### src/rtl/index_mif_reader.sv
// Raster-scans the 3-bit index memory and drives 640x480@60 VGA through an 8-entry RGB palette.
// Latency: 2 cycles from counter state to pins; mem_raddr leads the pixel by one cycle for the sync RAM.
// Backpressure: none, free-running pixel pipeline; palette writes accepted every cycle.
module index_mif_reader #(
    parameter int H_VISIBLE = 640,
    parameter int H_FRONT   = 16,
    parameter int H_SYNC    = 96,
    parameter int H_BACK    = 48,
    parameter int V_VISIBLE = 480,
    parameter int V_FRONT   = 10,
    parameter int V_SYNC    = 2,
    parameter int V_BACK    = 33
) (
    input  logic        clock,
    input  logic        reset,
    output logic [18:0] mem_raddr,
    input  logic [2:0]  mem_rdata,
    input  logic        pal_we,
    input  logic [2:0]  pal_idx,
    input  logic [23:0] pal_data,
    output logic [7:0]  vga_r,
    output logic [7:0]  vga_g,
    output logic [7:0]  vga_b,
    output logic        vga_hs,
    output logic        vga_vs,
    output logic        vga_blank_n,
    output logic        frame_start,
    output logic        in_vblank
);

    localparam logic [9:0]  H_VIS    = 10'(H_VISIBLE);
    localparam logic [9:0]  H_SB     = 10'(H_VISIBLE + H_FRONT);
    localparam logic [9:0]  H_SE     = 10'(H_VISIBLE + H_FRONT + H_SYNC);
    localparam logic [9:0]  H_LAST   = 10'(H_VISIBLE + H_FRONT + H_SYNC + H_BACK - 1);
    localparam logic [9:0]  V_VIS    = 10'(V_VISIBLE);
    localparam logic [9:0]  V_SB     = 10'(V_VISIBLE + V_FRONT);
    localparam logic [9:0]  V_SE     = 10'(V_VISIBLE + V_FRONT + V_SYNC);
    localparam logic [9:0]  V_LAST   = 10'(V_VISIBLE + V_FRONT + V_SYNC + V_BACK - 1);
    localparam logic [18:0] PIX_LAST = 19'(H_VISIBLE * V_VISIBLE - 1);

    localparam logic [23:0] PAL_DEFAULT [8] = '{
        24'h000000, 24'hFFFFFF, 24'h00FF00, 24'hFF0000,
        24'h0000FF, 24'hFFFF00, 24'h00FFFF, 24'hFF00FF
    };

    logic        running;
    logic [9:0]  h_count;
    logic [9:0]  v_count;
    logic        vis0;
    logic        hs0;
    logic        vs0;
    logic [18:0] pix_addr;
    logic        vis1;
    logic        hs1;
    logic        vs1;
    logic [23:0] pal [8];
    logic [23:0] rgb_q;
    logic        hs_q;
    logic        vs_q;
    logic        blank_n_q;

    // Holds the counters at (0,0) for the first edge after release so that
    // edge starts pixel (0,0) instead of stepping past it.
    always_ff @(posedge clock or negedge reset) begin
        if (!reset) begin
            running <= 1'b0;
        end else begin
            running <= 1'b1;
        end
    end

    always_ff @(posedge clock or negedge reset) begin
        if (!reset) begin
            h_count <= '0;
            v_count <= '0;
        end else if (running) begin
            if (h_count == H_LAST) begin
                h_count <= '0;
                v_count <= (v_count == V_LAST) ? '0 : v_count + 10'd1;
            end else begin
                h_count <= h_count + 10'd1;
            end
        end
    end

    always_comb begin
        vis0 = running && (h_count < H_VIS) && (v_count < V_VIS);
        hs0  = !((h_count >= H_SB) && (h_count < H_SE));
        vs0  = !((v_count >= V_SB) && (v_count < V_SE));
    end

    assign frame_start = running && (h_count == '0) && (v_count == '0);
    assign in_vblank   = (v_count >= V_VIS);

    // Advancing only on visible pixels leaves the next pixel's address
    // already on the bus during blanking, hiding the RAM's read latency.
    always_ff @(posedge clock or negedge reset) begin
        if (!reset) begin
            pix_addr <= '0;
        end else if (vis0) begin
            pix_addr <= (pix_addr == PIX_LAST) ? '0 : pix_addr + 19'd1;
        end
    end

    assign mem_raddr = pix_addr;

    always_ff @(posedge clock or negedge reset) begin
        if (!reset) begin
            vis1 <= 1'b0;
            hs1  <= 1'b1;
            vs1  <= 1'b1;
        end else begin
            vis1 <= vis0;
            hs1  <= hs0;
            vs1  <= vs0;
        end
    end

    always_ff @(posedge clock or negedge reset) begin
        if (!reset) begin
            for (int i = 0; i < 8; i++) begin
                pal[i] <= PAL_DEFAULT[i];
            end
        end else if (pal_we) begin
            pal[pal_idx] <= pal_data;
        end
    end

    // Lookup reads the pre-edge palette, so a same-cycle write shows up one pixel later.
    always_ff @(posedge clock or negedge reset) begin
        if (!reset) begin
            rgb_q     <= '0;
            hs_q      <= 1'b1;
            vs_q      <= 1'b1;
            blank_n_q <= 1'b0;
        end else begin
            rgb_q     <= vis1 ? pal[mem_rdata] : '0;
            hs_q      <= hs1;
            vs_q      <= vs1;
            blank_n_q <= vis1;
        end
    end

    assign vga_r       = rgb_q[23:16];
    assign vga_g       = rgb_q[15:8];
    assign vga_b       = rgb_q[7:0];
    assign vga_hs      = hs_q;
    assign vga_vs      = vs_q;
    assign vga_blank_n = blank_n_q;

endmodule

### config.mk
export PLATFORM = asap7
export DESIGN_NAME = index_mif_reader
export DESIGN_NICKNAME = d
export VERILOG_FILES = /design/src/rtl/index_mif_reader.sv
export SDC_FILE = /design/constraint.sdc
export NUM_CORES = 1
export LEC_CHECK = 0
export ABC_AREA = 1
export BUFFER_PORTS_ARGS = -buffer_cell BUFx2_ASAP7_75t_R
export CORE_UTILIZATION = 55
export CORNER = TC
export DETAILED_ROUTE_END_ITERATION = 12
export GPL_ROUTABILITY_DRIVEN = 0
export GPL_TIMING_DRIVEN = 1
export PLACE_DENSITY = 0.76
export SYNTH_ARGS = -nofsm -noshare
export SYNTH_HDL_FRONTEND = slang
export SYNTH_SLANG_ARGS = --single-unit
### constraint.sdc
# times in ps, capacitances in fF
create_clock -name clock -period 490 [get_ports clock]
set_clock_uncertainty 20 [all_clocks]
set_input_delay 49 -clock clock [delete_from_list [all_inputs] [get_ports clock]]
set_output_delay 49 -clock clock [all_outputs]
set_load 2 [all_outputs]
==> flow_summary.ini, run 1 <==
[critical_path]
crit_path_end_kind = primary output
crit_required_ps = 421
r2r_cells = 7
critPathMaxStageDelay_ps = 71
crit_slowest_cell = DFFASRHQNx1
cp_max_fo = 11
path_cells = BUFx3 > NOR2x1 > AND4x1 > AND5x1 > BUFx2
critPathKind = flip-flop to primary output
r2r-start = running
crit_family = simple AND/OR/NAND/NOR gates
r2r_end = mem_raddr[13]
crit_cells = 5
startpoint_type = flip-flop
worst_ep_arrival_time_ps = 331
reg2reg_setup_slack_ps = 153
crit_buf_inv = 2

[placement]
dp.cells = 1698
dpl-instance-area_sq_um = 208
dp_hpwl_um = 2180
portBuffers = 80

[cells_and_area]
seqCellArea_sq_um = 99.3
mostFrequentLayoutCell = AO21x1
fillers = 1816
layout_common_cells = AO21x1, TIEHIx1, DFFASRHQNx1, BUFx2, NOR2x1
drive_above_1_share_pct = 24.1
area_growth_pct = 17.3
antenna_cells = 0
instances_no_fill = 1854
fin_nets = 1730
multi_input_area_sq_um = 81.3
fin_area_sq_um = 224

[synthesis]
synth-seq-area-share_pct = 52.0
yosys.area.top_type = DFFASRHQNx1
yosysTopAreaCellShare_pct = 52.0
synthDistinctLibCells = 35
ys_seq_elements = 262
synth_area_leaders = DFFASRHQNx1, AO21x1, NOR2x1
avgSynthCellArea_sq_um = 0.149
ys_warn_count = 1
synth.cell_area_sq_um = 191
synthCells = 1283

[status]
status = complete, no violations

[grt]
track_usage_pct = 10.7
grt_max_degree = 97
grt_pass1_wl_um = 6100
grt_pass1_vias = 12096
grt_overflow_total = 0

[drt]
routed_via_density = 7.09
drtAntennaViolNets = 0
routed_wirelength_um = 3770
drt_iter0_markers = 258
wl_per_cell_um = 2.04
firstDrtPassIters = 4
vias = 13146
drc = 0

[cts]
clock_latency_ps = 105
ctsHtreeMaxLevel = 1
cts_buffers = 31
cts_tree = built
cts.path.max_buffers = 3
clkTransAtPathRegs_ps = 16
clock-root-buffer = BUFx4
cts.sinks = 262

[timing]
hold_viol = 0
timing.setup.tns_ps = 0
fin_hold_ws_ps = 4.65
period_share_pct = 81.7
worst_pin_slew_ps = 224
clock.fmax_ghz = 2.50
slew_headroom_pct = 30.0
grt_setup_unrepaired = no
setup_viol = 0
period_minus_slack_ps = 400
slew_violations = 0

[power_and_ir_drop]
finalPower_uw = 1730
cellPowerDensity_mw_per_mm2 = 7730
ir_drop_mv = 2.66
p_leak_uw = 0.145

[die]
ioPinCount = 81
die_w_um = 20.6
core_region_area_sq_um = 341
num_rows = 68
dieArea_sq_um = 426
initial_core_util_pct = 56.0
dieHeight_um = 20.6

[worst_hold_path]
worstHoldPathCells = 4
hold_end = rgb_q[1]
hold_class = input port to flip-flop
hold_start = mem_rdata[2]

[job]
maxCapViolations = 0
[registers in the layout, indices dropped and copies added (netlist names), 10 cells and up]
signal / cells
rgb_q: 24
v_count: 10
mem_raddr: 19
pal: 192
h_count: 10
[routing by layer]
layer | up-vias | wire, um | GRT usage (%)
M1 | 4828 | - | -
M6 | 0 | 0 | 0
M7 | - | 0 | 0
M5 | 0 | 77 | 1.65
M4 | 96 | 428 | 1.81
M3 | 841 | 1950 | 22.8
M2 | 7381 | 1310 | 25.9
[how the worst max path moves through the flow]
stage                     to       start
2_1_floorplan     v_count[0]  h_count[1]
3_3_place_gp   mem_raddr[13]     running
3_5_place_dp   mem_raddr[13]     running
4_1_cts          frame_start     running
5_1_grt          frame_start     running
6_report         frame_start     running
[power breakdown]
| group | switching (uW) | internal (uW) | total [uW] |
|---|---|---|---|
| Sequential | 93.4 | 685 | 779 |
| Combinational | 187 | 229 | 416 |
| Clock | 222 | 314 | 536 |
| Total | 502 | 1230 | 1730 |
[metrics by stage]
stage               util (%)  worst slack [ps]
floorplan                  -               215
global placement        61.0               160
detailed placement      61.0               155
CTS                     65.7              87.3
finish                  65.7              89.7
global route            65.7              77.6
[cell type report]
class                           instances  share of cell area (%)
Multi-Input combinational cell        852                    36.3
Sequential cell                       262                    44.3
Tap cell                              136                    1.77
Clock inverter                          3                   0.104
Timing Repair Buffer                  203                    7.07
Inverter                               84                    1.69
Clock buffer                           51                    3.62
Tie cell                              263                    5.13
[tightest hold or removal path, stage by stage]
cell     delay, ps
BUFx2           15
BUFx3           40
AO21x1          27
AOI21x1         10
[cell usage after synthesis, drive strengths merged]
| cell | instances |
|---|---|
| OR2 | 2 |
| AND5 | 2 |
| AND3 | 25 |
| AOI21 | 33 |
| NOR2 | 133 |
| NAND2 | 132 |
| OR4 | 2 |
| BUF | 84 |
| OAI21 | 28 |
| OA21 | 98 |
| AND2 | 14 |
| NAND3 | 5 |
| INV | 84 |
| NOR3 | 3 |
| AO21 | 337 |
| XOR2 | 24 |
| TIEHI | 1 |
| AND4 | 7 |
| OR3 | 5 |
| DFFASRHQN | 262 |
| OR5 | 2 |
[cell families after synthesis]
kind of cell | Yosys count | synth area share, %
AO/OA/AOI/OAI | 496 | 24.4
AND/OR/NAND/NOR | 332 | 16.1
flip-flops | 262 | 52.0
buffers and inverters | 168 | 5.43
XOR/XNOR | 24 | 2.01
other | 1 | 0.0229
[what timing repair did]
| action | 4_1_cts | 5_1_grt |
|---|---|---|
| hold endpoints to repair | 322 | 8 |
| hold buffers | 101 | 1 |
| setup buffers | 0 | 0 |
No activity file was read; power rests on OpenSTA's default activity.
==> run 2: changes to the inputs <==
- ABC_AREA: 1 -> 0
- clock period: 490 -> 405 ps (I/O delays scaled with it)
==> flow_summary.ini, run 2 <==
[critical_path]
r2r_cells = 5
reg2reg_setup_slack_ps = 54
crit_required_ps = 345
critPathKind = flip-flop to primary output
r2r-start = running
crit_path_end_kind = primary output
worst_ep_arrival_time_ps = 331
startpoint_type = flip-flop
r2r_end = v_count[8]
cp_max_fo = 7

[cells_and_area]
area_growth_pct = 19.3
mostFrequentLayoutCell = TIEHIx1
top_register = pal
layout_common_cells = TIEHIx1, DFFASRHQNx1, BUFx2, NOR2x1, AO21x1
instances_no_fill = 1907
antenna_cells = 0
fillers = 1746
drive_above_1_share_pct = 24.6
fin_nets = 1785
largest_reg_flops = 192

[synthesis]
ys_warn_count = 1
avgSynthCellArea_sq_um = 0.145
synth_common_cells = DFFASRHQNx1, NOR2x1, AO21x1, INVx1, NAND2x1
synthDistinctLibCells = 24
synthCells = 1297
synth-seq-area-share_pct = 53.0
synth_area_leaders = DFFASRHQNx1, NOR2x1, AO21x1
yosysTopAreaCellShare_pct = 53.0
ys_seq_elements = 262
yosys_most_used_dff = DFFASRHQNx1
yosys.area.top_type = DFFASRHQNx1
synth.cell_area_sq_um = 187
synthArstFlopShare_pct = 100
yosysMostFrequentCell = DFFASRHQNx1

[die]
initial_core_util_pct = 55.5
dieHeight_um = 20.5
ioPinCount = 81
dieArea_sq_um = 419
die_w_um = 20.5
num_rows = 68
core_region_area_sq_um = 338

[power_and_ir_drop]
cellPowerDensity_mw_per_mm2 = 9260
ir_drop_mv = 3.23
p_leak_uw = 0.140
swShare_pct = 29.8
p_int_uw = 1450
combPwrFrac_pct = 25.4
switchingPower_uw = 617
seqPwrFrac_pct = 45.6
clockPowerShare_pct = 29.0

[cts]
cts_tree = built
clkTransAtPathRegs_ps = 16
cts_buffers = 31
ctsHtreeMaxLevel = 1
cts.path.max_buffers = 3
cts.sinks = 262
clock-root-buffer = BUFx4
clock_latency_ps = 103

[placement]
dp.cells = 1721
pre_cts_slack_ps = 59.6
portBuffers = 80
dp_hpwl_um = 2120

[grt]
track_usage_pct = 10.6
grt_max_degree = 61
grt_pass1_vias = 12142
grt_pass1_wl_um = 5870
grt_overflow_total = 0

[timing]
hold_viol = 0
fin_ws_ps = 13.0
grt_setup_unrepaired = no
worst_pin_slew_ps = 166
clock.fmax_ghz = 2.55
setup_viol = 0
timing.setup.tns_ps = 0
period_share_pct = 96.8
slew_violations = 0
period_minus_slack_ps = 392
fin_hold_ws_ps = 8.17
slew_headroom_pct = 48.0

[drt]
drc = 0
firstDrtPassIters = 4
routed_via_density = 6.84
wl_per_cell_um = 1.89
drt_iter0_markers = 394
routed_wirelength_um = 3600
drtAntennaViolNets = 0
vias = 13035

[worst_hold_path]
hold_class = input port to flip-flop
worstHoldPathCells = 5
hold_end = pal[160]
hold_start = pal_idx[2]

[status]
status = complete, no violations

[job]
maxCapViolations = 0
run 2: worst max-delay path by stage:
stage	from	end	depth (start not counted)
floorplan	running	v_count[8]	5
global placement	running	v_count[8]	5
detailed placement	running	v_count[8]	5
CTS	h_count[9]	frame_start	4
global route	v_count[2]	frame_start	4
finish	v_count[2]	frame_start	4
run 2: logic make-up (layout without fill, tap and decap cells):
| family | after synthesis | count (layout) | synth area share (%) |
|---|---|---|---|
| xor+xnor | 26 | 26 | 2.22 |
| compound gates | 304 | 304 | 15.9 |
| simple gates | 460 | 460 | 21.9 |
| other cells | 1 | 263 | 0.0233 |
| flops | 262 | 262 | 53.0 |
| buf+inv | 244 | 456 | 6.98 |
run 2: layout make-up:
cell class | count | area, sq um | share of cell area [%]
tap | 136 | 3.97 | 1.77
inverter | 161 | 7.04 | 3.15
sequential | 262 | 99.3 | 44.4
clock buffer | 50 | 7.39 | 3.30
timing repair buffer | 243 | 19.3 | 8.64
multi-input combinational | 790 | 75.0 | 33.5
tie | 263 | 11.5 | 5.14
clock inverter | 2 | 0.146 | 0.0652
run 2: critical path, cell delays in order, from the launching register on:
cell and delay, ps:
DFFASRHQNx1 81, AND4x1 39, AND5x1 41, AND5x1 43, BUFx2 24
run 2: layer usage:
layer,share of wire (%),track usage (%),wire length (um),up-vias
M6,0,0,0,0
M7,0,0,0,-
M5,2.4,1.91,87,0
M1,-,-,-,4901
M4,12,1.93,442,90
M3,51,22.6,1840,865
M2,34,25.5,1230,7179
run 2: timing repair:
item                                   in CTS  in global routing
setup buffers                               0                  1
hold buffers                              131                  2
setup endpoints to repair                   0                  1
endpoints found under the hold margin     363                  6
run 2: power by group through the flow:
stage	clock, uW	combinational, uW	sequential, uW
2_1_floorplan	0	411	941
6_report	600	527	944
3_5_place_dp	0	487	956
3_3_place_gp	0	481	954
5_1_grt	630	556	953
4_1_cts	604	524	944
run 2: per-stage QoR:
step           util (%)  area, sq um  total power, uW
2_1_floorplan         -          199             1350
3_3_place_gp       61.0          206             1440
3_5_place_dp       61.0          206             1440
4_1_cts            66.1          223             2070
5_1_grt            66.2          224             2140
6_report           66.2          224             2070
==> run 3: changes to the inputs <==
--- a/config.mk
+++ b/config.mk
@@ -7,11 +7,11 @@
 export LEC_CHECK = 0
 export ABC_AREA = 0
-export BUFFER_PORTS_ARGS = -buffer_cell BUFx2_ASAP7_75t_R
 export CORE_UTILIZATION = 55
 export CORNER = TC
 export DETAILED_ROUTE_END_ITERATION = 12
+export DONT_BUFFER_PORTS = 1
 export GPL_ROUTABILITY_DRIVEN = 0
 export GPL_TIMING_DRIVEN = 1
-export PLACE_DENSITY = 0.76
+export PLACE_DENSITY = 0.74
 export SYNTH_ARGS = -nofsm -noshare
 export SYNTH_HDL_FRONTEND = slang
--- a/constraint.sdc
+++ b/constraint.sdc
@@ -4,3 +4,3 @@
 set_input_delay 40.5 -clock clock [delete_from_list [all_inputs] [get_ports clock]]
 set_output_delay 40.5 -clock clock [all_outputs]
-set_load 2 [all_outputs]
+set_load 5 [all_outputs]
==> flow_summary.ini, run 3 (synthesis results as in run 2) <==
[critical_path]
r2r_end = v_count[8]
reg2reg_setup_slack_ps = 52
cp_max_fo = 7
crit_cells = 3
crit_required_ps = 345
critPathKind = flip-flop to primary output
crit_path_end_kind = primary output
worst_ep_arrival_time_ps = 326
path_cells = AND4x1 > AND5x1 > AND5x1
crit_start = v_count[2]
startpoint_type = flip-flop
r2r_cells = 5
crit_slowest_cell = DFFASRHQNx1
crit_end = frame_start
crit_buf_inv = 0
r2r-start = running
cp_common_cell = AND5x1
crit_family = simple AND/OR/NAND/NOR gates
critPathMaxStageDelay_ps = 81

[timing]
grt_setup_unrepaired = no
worst_pin_slew_ps = 914
hold_viol = 124
fin_hold_ws_ps = -100
timing.setup.tns_ps = 0
period_minus_slack_ps = 386
slew_headroom_pct = -186
slew_violations = 178
clock.fmax_ghz = 2.59
setup_viol = 0
period_share_pct = 95.4

[power_and_ir_drop]
cellPowerDensity_mw_per_mm2 = 9420
ir_drop_mv = 2.76
p_leak_uw = 0.134

[die]
core_region_area_sq_um = 338
dieArea_sq_um = 419
num_rows = 68
dieHeight_um = 20.5
initial_core_util_pct = 55.5
ioPinCount = 81
die_w_um = 20.5

[cells_and_area]
antenna_cells = 0
top_register = pal
mostFrequentLayoutCell = TIEHIx1
area_growth_pct = 17.6
drive_above_1_share_pct = 23.3
largest_reg_flops = 192
layout_common_cells = TIEHIx1, DFFASRHQNx1, BUFx2, NOR2x1, AO21x1
fin_nets = 1755

[drt]
firstDrtPassIters = 4
drtAntennaViolNets = 0
vias = 12859
drc = 0
routed_wirelength_um = 3630
wl_per_cell_um = 1.93
drt_iter0_markers = 373
routed_via_density = 6.85

[job]
maxCapViolations = 0

[grt]
grt_pass1_vias = 11975
grt_max_degree = 263
grt_pass1_wl_um = 5840
track_usage_pct = 10.5
grt_overflow_total = 0

[cts]
clkTransAtPathRegs_ps = 16
cts.sinks = 262
clock_latency_ps = 103
cts_tree = built
ctsHtreeMaxLevel = 1
cts.path.max_buffers = 3
clock-root-buffer = BUFx4
cts_buffers = 31

[status]
violations = hold timing, slew limit
status = finished, violations left

[worst_hold_path]
hold_class = input port to asynchronous set/reset pin

[placement]
portBuffers = 0
dp_hpwl_um = 1890
==> run 3: metal layers <==
layer | vias to the layer above | track usage [%] | wire length, um
M1 | 4840 | - | -
M2 | 7075 | 25.5 | 1260
M3 | 859 | 22.4 | 1820
M4 | 85 | 1.82 | 448
M5 | 0 | 1.90 | 95
M6 | 0 | 0 | 0
M7 | - | 0 | 0
==> run 3: layout make-up <==
| type | instances | area (sq um) |
|---|---|---|
| Multi-Input combinational cell | 790 | 75.0 |
| Clock inverter | 1 | 0.0729 |
| Sequential cell | 262 | 99.3 |
| Clock buffer | 50 | 7.67 |
| Fill cell | 1736 | 118 |
| Tie cell | 263 | 11.5 |
| Timing Repair Buffer | 213 | 15.8 |
| Tap cell | 136 | 3.97 |
| Inverter | 161 | 7.04 |
==> run 3: worst min-delay path by stage <==
| stage | end | slack (ps) |
|---|---|---|
| after global placement | pal[105] | 10 |
| after global routing | pal[105] | -110 |
| after detailed placement | pal[105] | 9 |
| after floorplan | hs1 | -6 |
| after CTS | pal[105] | -102 |
| final | pal[178] | -100 |
==> run 3: timing repair <==
action,CTS,global route
hold buffers,191,4
setup buffers,0,3
endpoints found under the hold margin,478,278
resized for setup,0,0
endpoints found under the setup margin,0,1
==> run 3: metrics by stage <==
| stage | util [%] | total power, uW | worst slack, ps | cell area [sq um] | std cells |
|---|---|---|---|---|---|
| detailed placement | 58.6 | 1390 | 57.7 | 198 | 1627 |
| global placement | 58.6 | 1390 | 62.6 | 198 | 1627 |
| floorplan | - | 1370 | 65.5 | 199 | 1559 |
| CTS | 65.0 | 2070 | 8.55 | 220 | 1869 |
| global route | 65.2 | 2140 | 3.27 | 220 | 1876 |
| finish | 65.2 | 2080 | 18.7 | 220 | 1876 |
==> run 3: power by group <==
| group | internal, uW | leakage [uW] | switching, uW |
|---|---|---|---|
| clock network | 354 | 0.0103 | 260 |
| logic | 289 | 0.0796 | 228 |
| registers | 823 | 0.0444 | 123 |
